### config.mk
export PLATFORM = asap7
export DESIGN_NAME = instr_fetch_unit
export DESIGN_NICKNAME = d
export VERILOG_FILES = /design/src/rtl/fetch_pkg.sv /design/src/rtl/fetch_watchdog.sv /design/src/rtl/instr_fetch_unit.sv
export SDC_FILE = /design/constraint.sdc
export NUM_CORES = 1
export LEC_CHECK = 0
export BUFFER_PORTS_ARGS = -buffer_cell BUFx2_ASAP7_75t_R
export CELL_PAD_IN_SITES_DETAIL_PLACEMENT = 2
export CELL_PAD_IN_SITES_GLOBAL_PLACEMENT = 2
export CORE_MARGIN = 1.2
export CORE_UTILIZATION = 29
export CORNER = BC
export DETAILED_ROUTE_END_ITERATION = 16
export GPL_ROUTABILITY_DRIVEN = 0
export PLACE_DENSITY = 0.77
export SETUP_SLACK_MARGIN = 30.0
export SLEW_MARGIN = 25
export SYNTH_ARGS = -nofsm -noshare
export SYNTH_HDL_FRONTEND = slang
export SYNTH_SLANG_ARGS = --single-unit
### constraint.sdc
# times in ps, capacitances in fF
create_clock -name clk -period 200 [get_ports clk]
set_input_delay 0 -clock clk [delete_from_list [all_inputs] [get_ports clk]]
set_output_delay 0 -clock clk [all_outputs]
set_load 1 [all_outputs]
### src/rtl/fetch_pkg.sv
// Shared types and constants for the instruction fetch unit.
package fetch_pkg;

  typedef enum logic [1:0] {
    FETCH,
    WAIT,
    DRAIN,
    HOLD
  } fetch_state_t;

  localparam logic [31:0] PC_STEP = 32'd4;

endpackage

### src/rtl/fetch_watchdog.sv
// Response watchdog: counts cycles while enabled, flags the last allowed cycle.
module fetch_watchdog #(
  parameter int TIMEOUT_CYC = 16
) (
  input  logic clk,
  input  logic rst,
  input  logic clear,
  input  logic enable,
  output logic expired
);

  localparam int CW = $clog2(TIMEOUT_CYC);
  localparam logic [CW-1:0] LAST = CW'(TIMEOUT_CYC - 1);

  logic [CW-1:0] count;

  // NOTE: sequential state uses non-blocking assignments so every flop samples pre-edge values.
  always_ff @(posedge clk) begin
    if (rst || clear) begin
      count <= '0;
    end else if (enable && count != LAST) begin
      count <= count + CW'(1);
    end
  end

  // The owner leaves WAIT/DRAIN on this cycle, so the count never needs to wrap.
  assign expired = enable && (count == LAST);

endmodule

### src/rtl/instr_fetch_unit.sv
// Instruction fetch: owns the PC, issues single-outstanding reads, and hands
// fetched words to decode under valid/ready with branch redirect support.
module instr_fetch_unit
  import fetch_pkg::*;
#(
  parameter logic [31:0] RESET_PC    = 32'h0000_0000,
  parameter int          TIMEOUT_CYC = 16
) (
  input  logic        clk,
  input  logic        rst,
  output logic        imem_req,
  output logic [31:0] imem_addr,
  input  logic        imem_rvalid,
  input  logic [31:0] imem_rdata,
  output logic        instr_valid,
  output logic [31:0] instr,
  output logic [31:0] instr_pc,
  input  logic        instr_ready,
  input  logic        redirect,
  input  logic [31:0] redirect_target,
  output logic        fetch_err
);

  fetch_state_t state;
  logic [31:0]  pc;
  logic [31:0]  target;
  logic         wd_clear;
  logic         wd_enable;
  logic         wd_expired;

  assign target = redirect_target & ~32'h3;

  // A request leaves only from FETCH, never while rst is held or when squashed.
  assign imem_req  = (state == FETCH) && !redirect && !rst;
  assign imem_addr = pc;

  assign wd_clear  = imem_req || ((state == WAIT) && redirect && !imem_rvalid);
  assign wd_enable = (state == WAIT) || (state == DRAIN);

  fetch_watchdog #(
    .TIMEOUT_CYC (TIMEOUT_CYC)
  ) u_watchdog (
    .clk     (clk),
    .rst     (rst),
    .clear   (wd_clear),
    .enable  (wd_enable),
    .expired (wd_expired)
  );

  always_ff @(posedge clk) begin
    if (rst) begin
      state       <= FETCH;
      pc          <= RESET_PC;
      instr_valid <= 1'b0;
      instr       <= '0;
      instr_pc    <= '0;
      fetch_err   <= 1'b0;
    end else begin
      case (state)
        FETCH: begin
          if (redirect) pc <= target;
          else          state <= WAIT;
        end
        WAIT: begin
          if (imem_rvalid) begin
            if (redirect) begin
              pc    <= target;
              state <= FETCH;
            end else begin
              instr       <= imem_rdata;
              instr_pc    <= pc;
              pc          <= pc + PC_STEP;
              instr_valid <= 1'b1;
              state       <= HOLD;
            end
          end else if (redirect) begin
            pc    <= target;
            state <= DRAIN;
          end else if (wd_expired) begin
            fetch_err <= 1'b1;
            state     <= FETCH;
          end
        end
        DRAIN: begin
          // The stale response is dropped; only the latest redirect target survives.
          if (redirect) pc <= target;
          if (imem_rvalid) begin
            state <= FETCH;
          end else if (wd_expired) begin
            fetch_err <= 1'b1;
            state     <= FETCH;
          end
        end
        HOLD: begin
          if (redirect) begin
            instr_valid <= 1'b0;
            pc          <= target;
            state       <= FETCH;
          end else if (instr_ready) begin
            instr_valid <= 1'b0;
            state       <= FETCH;
          end
        end
        default: state <= FETCH;
      endcase
    end
  end

endmodule

Yosys cells after proc, flatten, opt, wreduce, memory -nomap -nowiden
Index checks and enable logic that the tools add are counted.

word-level totals
  register bits = 104
  input bits = 69

operators by class
  equal/unequal tests = 11
  add/subtract/negate cells = 2
  reductions and logical operators = 20
  muxes and demuxes = 23
  bitwise gates (word level) = 1

operator list
  operator                 number
  $mux W32                 3
  $pmux W32 S2             1
  $add A32 B3 Y32 const B  1
  $mux W2                  8
  $ne A2 B2 Y1 const B     5
  $mux W1                  8
  $pmux W2 S4              1
  $reduce_and A4 Y1        2
  $logic_and A1 B1 Y1      6
  $add A4 B1 Y4 const B    1
  $eq A2 B2 Y1 const B     2
  $eq A4 B4 Y1 const B     1
  $ne A4 B4 Y1 const B     1
  $pmux W1 S2              2
  $reduce_bool A2 Y1       2
  $logic_not A1 Y1         3
  $logic_or A1 B1 Y1       3
  $ne A3 B3 Y1 const B     1
  $reduce_and A3 Y1        1
  $reduce_or A3 Y1         1
  $eq A2 B1 Y1 const B     1
  $logic_not A2 Y1         1
  $reduce_and A2 Y1        1
  $not A1 Y1               1

Longest topological paths before layout
Gate-level depths: netlist (run 1).

  depth after elaboration = 7
  mapped depth = 7
  gate-level depth less buffers = 5

By module
Synthesis (run 1) repeated with hierarchy kept, for this count alone.

unflattened totals
  cells, all modules = 582
  area, all modules = 72.375 um^2

modules (own cells, without submodules)
  module            sequential area each (um^2)  area each (um^2)  times used  cells an instance
  instr_fetch_unit  29.160                       69.445            1           559
  fetch_watchdog    1.166                        2.931             1           23

Worst setup path before layout (run 1)
No wires, ideal clock.

  kind = register to register
  start = register pc[4], in the netlist imem_addr[4]
  end = register pc[26], in the netlist imem_addr[26]
  slack = -8.4 ps
  stages on the path, launching flop included = 7
  arrival = 199.5 ps
  path through = DFFHQNx1 OR4x1 OR4x2 BUFx6f OR4x1 OA211x2 OR3x2

on the way
  cells in the longest elaborated chain, start to end = 4

ends and longest elaborated chain
  element                 line                    source
  start, declared         instr_fetch_unit.sv:25  logic [31:0] pc;
  start signal, assigned  instr_fetch_unit.sv:61  if (redirect) pc <= target;
  start signal, assigned  instr_fetch_unit.sv:67  pc <= target;
  start signal, assigned  instr_fetch_unit.sv:72  pc <= pc + PC_STEP;
  $add A32 B3 Y32         instr_fetch_unit.sv:72
  $mux W32                instr_fetch_unit.sv:66  if (redirect) begin
  $mux W32                instr_fetch_unit.sv:65  if (imem_rvalid) begin
  $pmux W32 S2            instr_fetch_unit.sv:59  case (state)

Every way passes these cells.
A chain may end at the register's enable or synchronous reset.

Worst setup path in the final report (run 1)
  start = register pc[5], in the netlist imem_addr[5]
  end = register pc[11], in the netlist imem_addr[11]

Same word-level chain as after synthesis.

==> impl_metrics.ini, run 1 <==
[pwr]
p_sw_share_pct = 26.5
seqPwrFrac_pct = 47.9
p_int_mw = 1.30
pwr-share-comb_pct = 21.1
peakVddDrop_mv = 5.94
power_frac_clock_pct = 30.9
power.switching_mw = 0.468
p_per_area_nw_per_um2 = 15800
p_leak_nw = 82.6

[timing]
finalWorstPathRequiredPeriod_ps = 201
worst_slack_ps = -0.708
setup_viol = 2
skew_ps = 5.17
rsz0062_at_grt = true
worst_pin_slew_ps = 76.4
holdWs_ps = 2.26
slew_headroom_pct = 76.1
post-route-period-util_pct = 100
finalHoldViolCount = 0
drv_slew = 0
max_clock_freq_ghz = 4.98
setup_tns_ps = -1.28

[cts]
cts_root_buf = BUFx4
tritoncts = done
clk_latency_ps = 53
cts_sinks = 104
clk_pin_slew_ps = 25
h-tree-depth = 3
cts_buffers = 9
clock_path_buffers = 2

[grt]
overflow = 0
track_usage_pct = 9.54
grt_max_degree = 46
grt_pass1_wl_um = 4090
first_global_vias = 7285

[detailed_routing]
via_per_inst = 6.52
drt_iter0_drc = 111
drc = 0
wl_per_cell_um = 2.54
wl_um = 2780
vias = 7142
drt_first_pass_iters = 4
antenna_left = 0

[setup_path]
cp.arrival_ps = 244
crit_path_top_delay_cell = DFFHQNx1
crit_chain = OR4x1, OR4x2, OR3x4, XNOR2x2, AO21x1
end_kind = flop
cp-start-kind = flop
worstPathBufferInverterCount = 0
critPathKind = flop to flop
path_delay_family = simple AND/OR/NAND/NOR gates
cp.required_ps = 243
max_stage_delay_ps = 45
critPathMaxFanout = 5

[yosys]
synth.largest_area_cell = DFFHQNx1
synth_fp_nets = 663
yosysSeqAreaShare_pct = 41.5
synth_area_um2 = 73.1
avgSynthCellArea_um2 = 0.123
synth-seq-cells = 104
async_flop_share_pct = 0
yosys-top-cells-count = INVx1 (109), DFFHQNx1 (104), OA211x2 (68)
ys.flop_type = DFFHQNx1
synthCells = 594
synth_warnings = 1
synth_most_common_cell = INVx1
synth_area_leaders = DFFHQNx1 (41%), OA211x2 (11%), INVx1 (6.5%)
synth.distinct_cells = 33
synth_top_area_share_pct = 41.5

[floorplanning]
die_x_um = 18.3
die_h_um = 18.3
dieArea_um2 = 334
fp-row-count = 58
initial_utilization_pct = 29.5
io_pins = 168
core_um2 = 248

[layout]
nets = 1044
drive_gt1_share_pct = 63.7
fill_cells = 1664
num_antenna_cells = 0
fin_cells = 1095
design_area_um2 = 112
area.growth.synth_to_final_pct = 52.6

[placement]
post_dp_cell_area_um2 = 89.7
io_buffers = 165
place_hpwl_um = 1670
dp.cells = 877

[run_status]
violations = setup timing
status = finished with violations

[min_path]
hp-class = input pin to flop

[job]
max_cap_violations = 0
[tightest hold or removal path, cell delays in order]
cell and delay, ps:
BUFx2 10, BUFx2 13, BUFx2 13, AO32x1 13
OA21x2 16
[stage by stage]
stage | utilization (%) | worst slack [ps] | total power [mW]
2_1_floorplan | - | -4.71 | 1.03
3_3_place_gp | 36.2 | 0.825 | 1.13
3_5_place_dp | 36.2 | -1.53 | 1.14
4_1_cts | 43.6 | 1.28 | 1.74
5_1_grt | 45.0 | -2.42 | 1.81
6_report | 45.0 | -0.708 | 1.77
[state kept, by name, indices dropped and copies added (netlist names)]
| signal | flops |
|---|---|
| imem_addr | 32 |
| state | 2 |
| instr_valid | 1 |
| instr | 32 |
| u_watchdog.count | 4 |
| instr_pc | 32 |
| fetch_err | 1 |
[repair_timing]
item | CTS | global route
setup buffers | 18 | 11
cloned | 7 | 4
gates resized for setup | 38 | 46
endpoints found under the setup margin | 67 | 99
endpoints found under the hold margin | 66 | 1
pin swaps | 35 | 43
hold buffers | 162 | 1
[cells by family after synthesis]
group                     synth area share (%)
AOI/OAI and AO/OA                         19.3
xor gates and xnor gates                  2.87
buffers and inverters                     11.0
DFF                                       41.5
and+or+nand+nor                           25.3
[power groups by stage]
| stage | registers, mW | logic (mW) | clock network, mW |
|---|---|---|---|
| 4_1_cts | 0.845 | 0.348 | 0.550 |
| 2_1_floorplan | 0.876 | 0.158 | 0 |
| 6_report | 0.847 | 0.374 | 0.547 |
| 5_1_grt | 0.849 | 0.391 | 0.573 |
| 3_5_place_dp | 0.875 | 0.261 | 0 |
| 3_3_place_gp | 0.874 | 0.258 | 0 |
[final timing paths]
check	start	slack, ps	endpoint	cells after the start
hold / removal	redirect_target[19]	2	imem_addr[19]	5
setup / recovery	imem_addr[5]	-0.7	imem_addr[11]	5
hold reg to reg	fetch_err	37	fetch_err	1
setup reg to reg	imem_addr[5]	-0.7	imem_addr[11]	5
[layer usage]
| layer | vias up | global-route usage (%) | share of wire [%] | wire length (um) |
|---|---|---|---|---|
| M1 | 2750 | - | - | - |
| M2 | 3935 | 19.1 | 37 | 1030 |
| M3 | 370 | 21.7 | 53 | 1490 |
| M4 | 87 | 2.86 | 6.6 | 183 |
| M5 | 0 | 2.15 | 3.0 | 84 |
| M6 | 0 | 0 | 0 | 0 |
| M7 | - | 0 | 0 | 0 |
[cell type report]
| type | instances | area, um^2 | share of cell area (%) |
|---|---|---|---|
| multi-input combinational | 338 | 36.5 | 32.7 |
| timing repair buffer | 412 | 34.3 | 30.8 |
| sequential | 104 | 30.4 | 27.2 |
| inverter | 110 | 4.91 | 4.40 |
| tap | 116 | 3.38 | 3.03 |
| clock buffer | 12 | 1.91 | 1.71 |
| clock inverter | 3 | 0.219 | 0.196 |
[cells in the final DEF, fill, tap and decap left out, types with 5 or more instances in the layout]
| cell type | instances |
|---|---|
| BUFx2 | 328 |
| INVx1 | 106 |
| DFFHQNx1 | 101 |
| OA211x2 | 68 |
| BUFx3 | 52 |
| OR2x2 | 43 |
| OR3x1 | 25 |
| OR4x1 | 22 |
| NAND2x2 | 20 |
| NAND2x1 | 19 |
| BUFx6f | 19 |
| AND2x2 | 18 |
| AND3x1 | 15 |
| OA21x2 | 13 |
| NOR2x1 | 12 |
| XNOR2x2 | 12 |
| AO21x1 | 12 |
| BUFx12f | 11 |
| BUFx4 | 10 |
| OAI21x1 | 7 |
| AO32x1 | 7 |
| OR5x1 | 7 |
| AOI21x1 | 6 |
| OR3x2 | 5 |
Note: power is estimated with default switching activity, not from simulation.
==> run 2, diff against run 1 <==
- PLACE_DENSITY: 0.77 -> 0.86
==> impl_metrics.ini, run 2 (synthesis gave the netlist of run 1 again) <==
[cts]
clk_pin_slew_ps = 26
cts_sinks = 104
cts_buffers = 9
cts_root_buf = BUFx4
clk_latency_ps = 53
h-tree-depth = 3
tritoncts = done
clock_path_buffers = 2

[timing]
drv_slew = 0
max_clock_freq_ghz = 4.89
worst_pin_slew_ps = 76.9
setup_viol = 6
slew_headroom_pct = 76.0
holdWs_ps = 2.70
finalHoldViolCount = 0
post-route-period-util_pct = 102
finalWorstPathRequiredPeriod_ps = 204
skew_ps = 5.40
setup_tns_ps = -11.5
worst_slack_ps = -4.35
rsz0062_at_grt = true

[floorplanning]
initial_utilization_pct = 29.5
io_pins = 168
dieArea_um2 = 334
fp-row-count = 58
core_um2 = 248
die_h_um = 18.3
die_x_um = 18.3

[pwr]
p_per_area_nw_per_um2 = 16400
pwr-share-comb_pct = 20.4
p_sw_share_pct = 27.3
p_int_mw = 1.33
power.switching_mw = 0.500
seqPwrFrac_pct = 46.4
finalPower_mw = 1.83
peakVddDrop_mv = 6.69
power_frac_clock_pct = 33.3
p_leak_nw = 81.0

[placement]
place_hpwl_um = 1620
io_buffers = 165
place_ws_ps = -10.7
post_dp_cell_area_um2 = 89.4

[layout]
drive_gt1_share_pct = 63.9
final_common_cell = BUFx2
nets = 1044
num_antenna_cells = 0
design_area_um2 = 112
area.growth.synth_to_final_pct = 52.6
final_cell_mix = BUFx2 (327), INVx1 (107), DFFHQNx1 (101), OA211x2 (68), BUFx3 (54)

[setup_path]
critical_path_depth = 6
crit_chain = BUFx3, OR5x1, OR3x2, OR4x1, XNOR2x2, AO32x1
ff2ff_path_depth = 6
critPathMaxFanout = 5
cp.required_ps = 244
crit_path_top_delay_cell = DFFHQNx1
path_delay_family = simple AND/OR/NAND/NOR gates
cp-start-kind = flop
end_kind = flop
cp.arrival_ps = 248
max_stage_delay_ps = 43
critPathKind = flop to flop
worstPathBufferInverterCount = 1

[detailed_routing]
drt_iter0_drc = 115
antenna_left = 0
wl_per_cell_um = 2.56
drt_first_pass_iters = 4
vias = 7318
via_per_inst = 6.68
wl_um = 2810
drc = 0

[grt]
first_global_vias = 7183
grt_max_degree = 39
track_usage_pct = 9.58
overflow = 0
grt_pass1_wl_um = 4110

[job]
max_cap_violations = 0

[run_status]
violations = setup timing
status = finished with violations

[min_path]
whs_path_depth = 6
hp-class = input pin to flop
[run 2: cell types whose count changed in the layout (fill, tap and decap cells not counted), moves of 2 or more]
cell	previous run	this run
BUFx12f	11	7
BUFx3	52	54
BUFx4f	2	0
INVx3	4	0
INVx5	0	3
NAND2x1	19	16
NAND2x2	20	23
OR3x1	25	27
OR4x2	3	5
[run 2: power by group through the flow]
stage               sequential (mW)  combinational (mW)  clock, mW
detailed placement            0.876               0.260          0
global placement              0.875               0.257          0
floorplan                     0.876               0.158          0
global route                  0.851               0.389      0.633
finish                        0.848               0.373      0.609
CTS                           0.845               0.348      0.605
[run 2: metal layers]
metal / up-vias / GRT usage [%] / wire length (um)
M5: 0 / 2.14 / 74
M4: 80 / 2.90 / 216
M1: 2762 / - / -
M2: 4081 / 21.0 / 1100
M6: 0 / 0 / 0
M3: 395 / 20.3 / 1420
M7: - / 0 / 0
[run 2: cell type report]
type / instances / area (um^2)
fillers: 1641 / 136
clock inverters: 4 / 0.642
flip-flops and latches: 104 / 30.4
well taps: 116 / 3.38
inverters: 110 / 4.90
clock buffers: 12 / 2.03
multi-input cells: 342 / 37.0
repair buffers: 408 / 33.3
[run 2: repair_timing]
item / 4_1_cts / 5_1_grt
endpoints found under the hold margin: 69 / 1
cloned: 11 / 6
hold buffers: 160 / 1
setup endpoints to repair: 81 / 96
pin swaps: 22 / 36
resized for setup: 31 / 58
setup buffers: 20 / 6
[run 2: final timing paths]
path	from	end	slack (ps)
worst min-delay path	redirect_target[20]	imem_addr[20]	3
worst max register to register	imem_addr[3]	imem_addr[29]	-4
worst max-delay path	imem_addr[3]	imem_addr[29]	-4
worst min register to register	fetch_err	fetch_err	38
[run 2: worst register-to-register path, stage delays in order (launching register included)]
cell and delay [ps]:
DFFHQNx1 43, BUFx3 17, OR5x1 36, OR3x2 32, OR4x1 31, XNOR2x2 21, AO32x1 17
[run 2: metrics by stage]
stage / utilization (%) / std cells
2_1_floorplan: - / 594
3_3_place_gp: 36.1 / 876
3_5_place_dp: 36.1 / 876
4_1_cts: 43.5 / 1083
5_1_grt: 45.0 / 1096
6_report: 45.0 / 1096
==> run 3, diff against run 2 <==
- SYNTH_HIERARCHICAL: default -> 1
- SYNTH_MINIMUM_KEEP_SIZE: default -> 0
==> impl_metrics.ini, run 3 <==
[run_status]
status = finished with violations
violations = setup timing

[yosys]
synth_top_area_share_pct = 41.9
synth_most_common_cell = INVx1
synth_area_um2 = 72.4
async_flop_share_pct = 0
synth.distinct_cells = 34
synthCells = 582
ys.flop_type = DFFHQNx1
synth_area_leaders = DFFHQNx1 (42%), OA211x2 (12%), NAND2x1 (9.1%)
yosys-top-cells-count = INVx1 (113), DFFHQNx1 (104), NAND2x1 (75)
synth_fp_nets = 651
avgSynthCellArea_um2 = 0.124
synth.largest_area_cell = DFFHQNx1
synth_warnings = 33
yosysSeqAreaShare_pct = 41.9
synth-seq-cells = 104

[placement]
io_buffers = 165
place_hpwl_um = 1620
dp.cells = 875
place_ws_ps = -11.3

[floorplanning]
dieArea_um2 = 331
initial_utilization_pct = 29.9
core_um2 = 242
die_x_um = 18.2
die_h_um = 18.2
fp-row-count = 57
io_pins = 168

[setup_path]
cp.arrival_ps = 249
end_kind = flop
r2r_start = imem_addr[2]
reg2reg_to = imem_addr[11]
path_delay_family = simple AND/OR/NAND/NOR gates
ff2ff_path_depth = 5
cp-start-kind = flop
crit_path_top_delay_cell = OR5x1
worstPathBufferInverterCount = 0
rrSetupSlack_ps = -6
critPathKind = flop to flop
crit_chain = OR5x1, OR4x2, OR4x1, OAI21x1, AO32x1
critPathMaxFanout = 5
max_stage_delay_ps = 46
cp.required_ps = 242

[pwr]
p_int_mw = 1.24
power_frac_clock_pct = 25.9
p_sw_share_pct = 28.6
power.switching_mw = 0.495
finalPower_mw = 1.74
pwr-share-comb_pct = 24.4
p_per_area_nw_per_um2 = 14900
p_leak_nw = 83.7
peakVddDrop_mv = 4.43
seqPwrFrac_pct = 49.7

[timing]
setup_viol = 10
drv_slew = 0
skew_ps = 3.84
rsz0062_at_grt = true
max_clock_freq_ghz = 4.85
post-route-period-util_pct = 103
finalHoldViolCount = 0
worst_slack_ps = -6.18
finalWorstPathRequiredPeriod_ps = 206
worst_pin_slew_ps = 104
slew_headroom_pct = 67.5

[grt]
overflow = 0
track_usage_pct = 10.4
grt_pass1_wl_um = 4270
first_global_vias = 7608
grt_max_degree = 52

[layout]
drive_gt1_share_pct = 66.3
nets = 1079
fill_cells = 1634
final_cell_mix = BUFx2 (357), INVx1 (108), DFFHQNx1 (104), OA211x2 (72), NAND2x2 (64)
area.growth.synth_to_final_pct = 61.0
num_antenna_cells = 0
fin_cells = 1127
final_common_cell = BUFx2
post-route-util_pct = 48.2

[cts]
cts_root_buf = BUFx4
cts_sinks = 104
cts_buffers = 9
tritoncts = done
clk_latency_ps = 50
clk_pin_slew_ps = 23
h-tree-depth = 3
clock_path_buffers = 2

[detailed_routing]
drt_iter0_drc = 148
drc = 0
wl_per_cell_um = 2.57
vias = 7374
drt_first_pass_iters = 4
via_per_inst = 6.54
antenna_left = 0
wl_um = 2900

[min_path]
timing.hold.worst_endpoint = imem_addr[29]
hp-class = input pin to flop
whs_path_depth = 5
hp-start = redirect_target[29]

[job]
max_cap_violations = 0
## run 3: how the worst max path moves through the flow
| stage | from | end | slack, ps | cells after the start |
|---|---|---|---|---|
| 3_3_place_gp | imem_addr[6] | imem_addr[21] | -9 | 5 |
| 3_5_place_dp | imem_addr[3] | imem_addr[21] | -11 | 5 |
| 2_1_floorplan | imem_addr[6] | imem_addr[31] | -12 | 5 |
| 4_1_cts | imem_addr[6] | imem_addr[31] | 2 | 5 |
| 6_report | imem_addr[2] | imem_addr[11] | -6 | 5 |
| 5_1_grt | imem_addr[2] | imem_addr[31] | -8 | 5 |
## run 3: per-stage QoR
stage,TNS [ps],cell area [um^2],hold WS (ps)
after floorplan,-41.8,75.9,2.63
after global placement,-30.4,92.1,15.2
after detailed placement,-58.9,92.1,15.0
after CTS,0,114,-8.02
after global routing,-60.3,116,-0.0902
final,-32.4,116,1.58
## run 3: cell families after synthesis
logic type / Yosys count / synth area share (%)
AOI/OAI and AO/OA: 117 / 19.1
xor gates and xnor gates: 12 / 2.74
buffers and inverters: 153 / 10.9
DFF: 104 / 41.9
and+or+nand+nor: 196 / 25.3
## run 3: repair_timing
item                       4_1_cts  5_1_grt
setup endpoints to repair       93      102
pin swaps                       51       25
setup buffers                   25        8
hold endpoints to repair        66        5
gates cloned                    12        1
hold buffers                   186        6
resized for setup               51       34
## run 3: area by class of cell
| cell class | count | area (um^2) | share of cell area [%] |
|---|---|---|---|
| Inverter | 116 | 5.29 | 4.54 |
| Multi-Input combinational cell | 326 | 38.3 | 32.9 |
| Timing Repair Buffer | 453 | 37.7 | 32.4 |
| Clock inverter | 2 | 0.175 | 0.150 |
| Tap cell | 114 | 3.32 | 2.85 |
| Clock buffer | 12 | 1.34 | 1.15 |
| Sequential cell | 104 | 30.3 | 26.0 |
## run 3: worst min-delay path, cell delays in order
cell	delay [ps]
BUFx2	11
BUFx2	12
BUFx2	12
AO32x1	17
AO211x2	13
## run 3: power groups by stage
stage	combinational (mW)	sequential [mW]	clock (mW)
floorplan	0.180	0.890	0
global placement	0.283	0.888	0
detailed placement	0.286	0.890	0
CTS	0.398	0.859	0.443
global route	0.443	0.865	0.470
finish	0.424	0.862	0.449
## run 3: metal layers
layer  GRT usage (%)  vias to the layer above  wire, um
M1                 -                     2813         -
M3              23.7                      391      1560
M5              2.47                        0        93
M2              20.4                     4056      1020
M4              3.30                      114       226
M7                 0                        -         0
M6                 0                        0         0
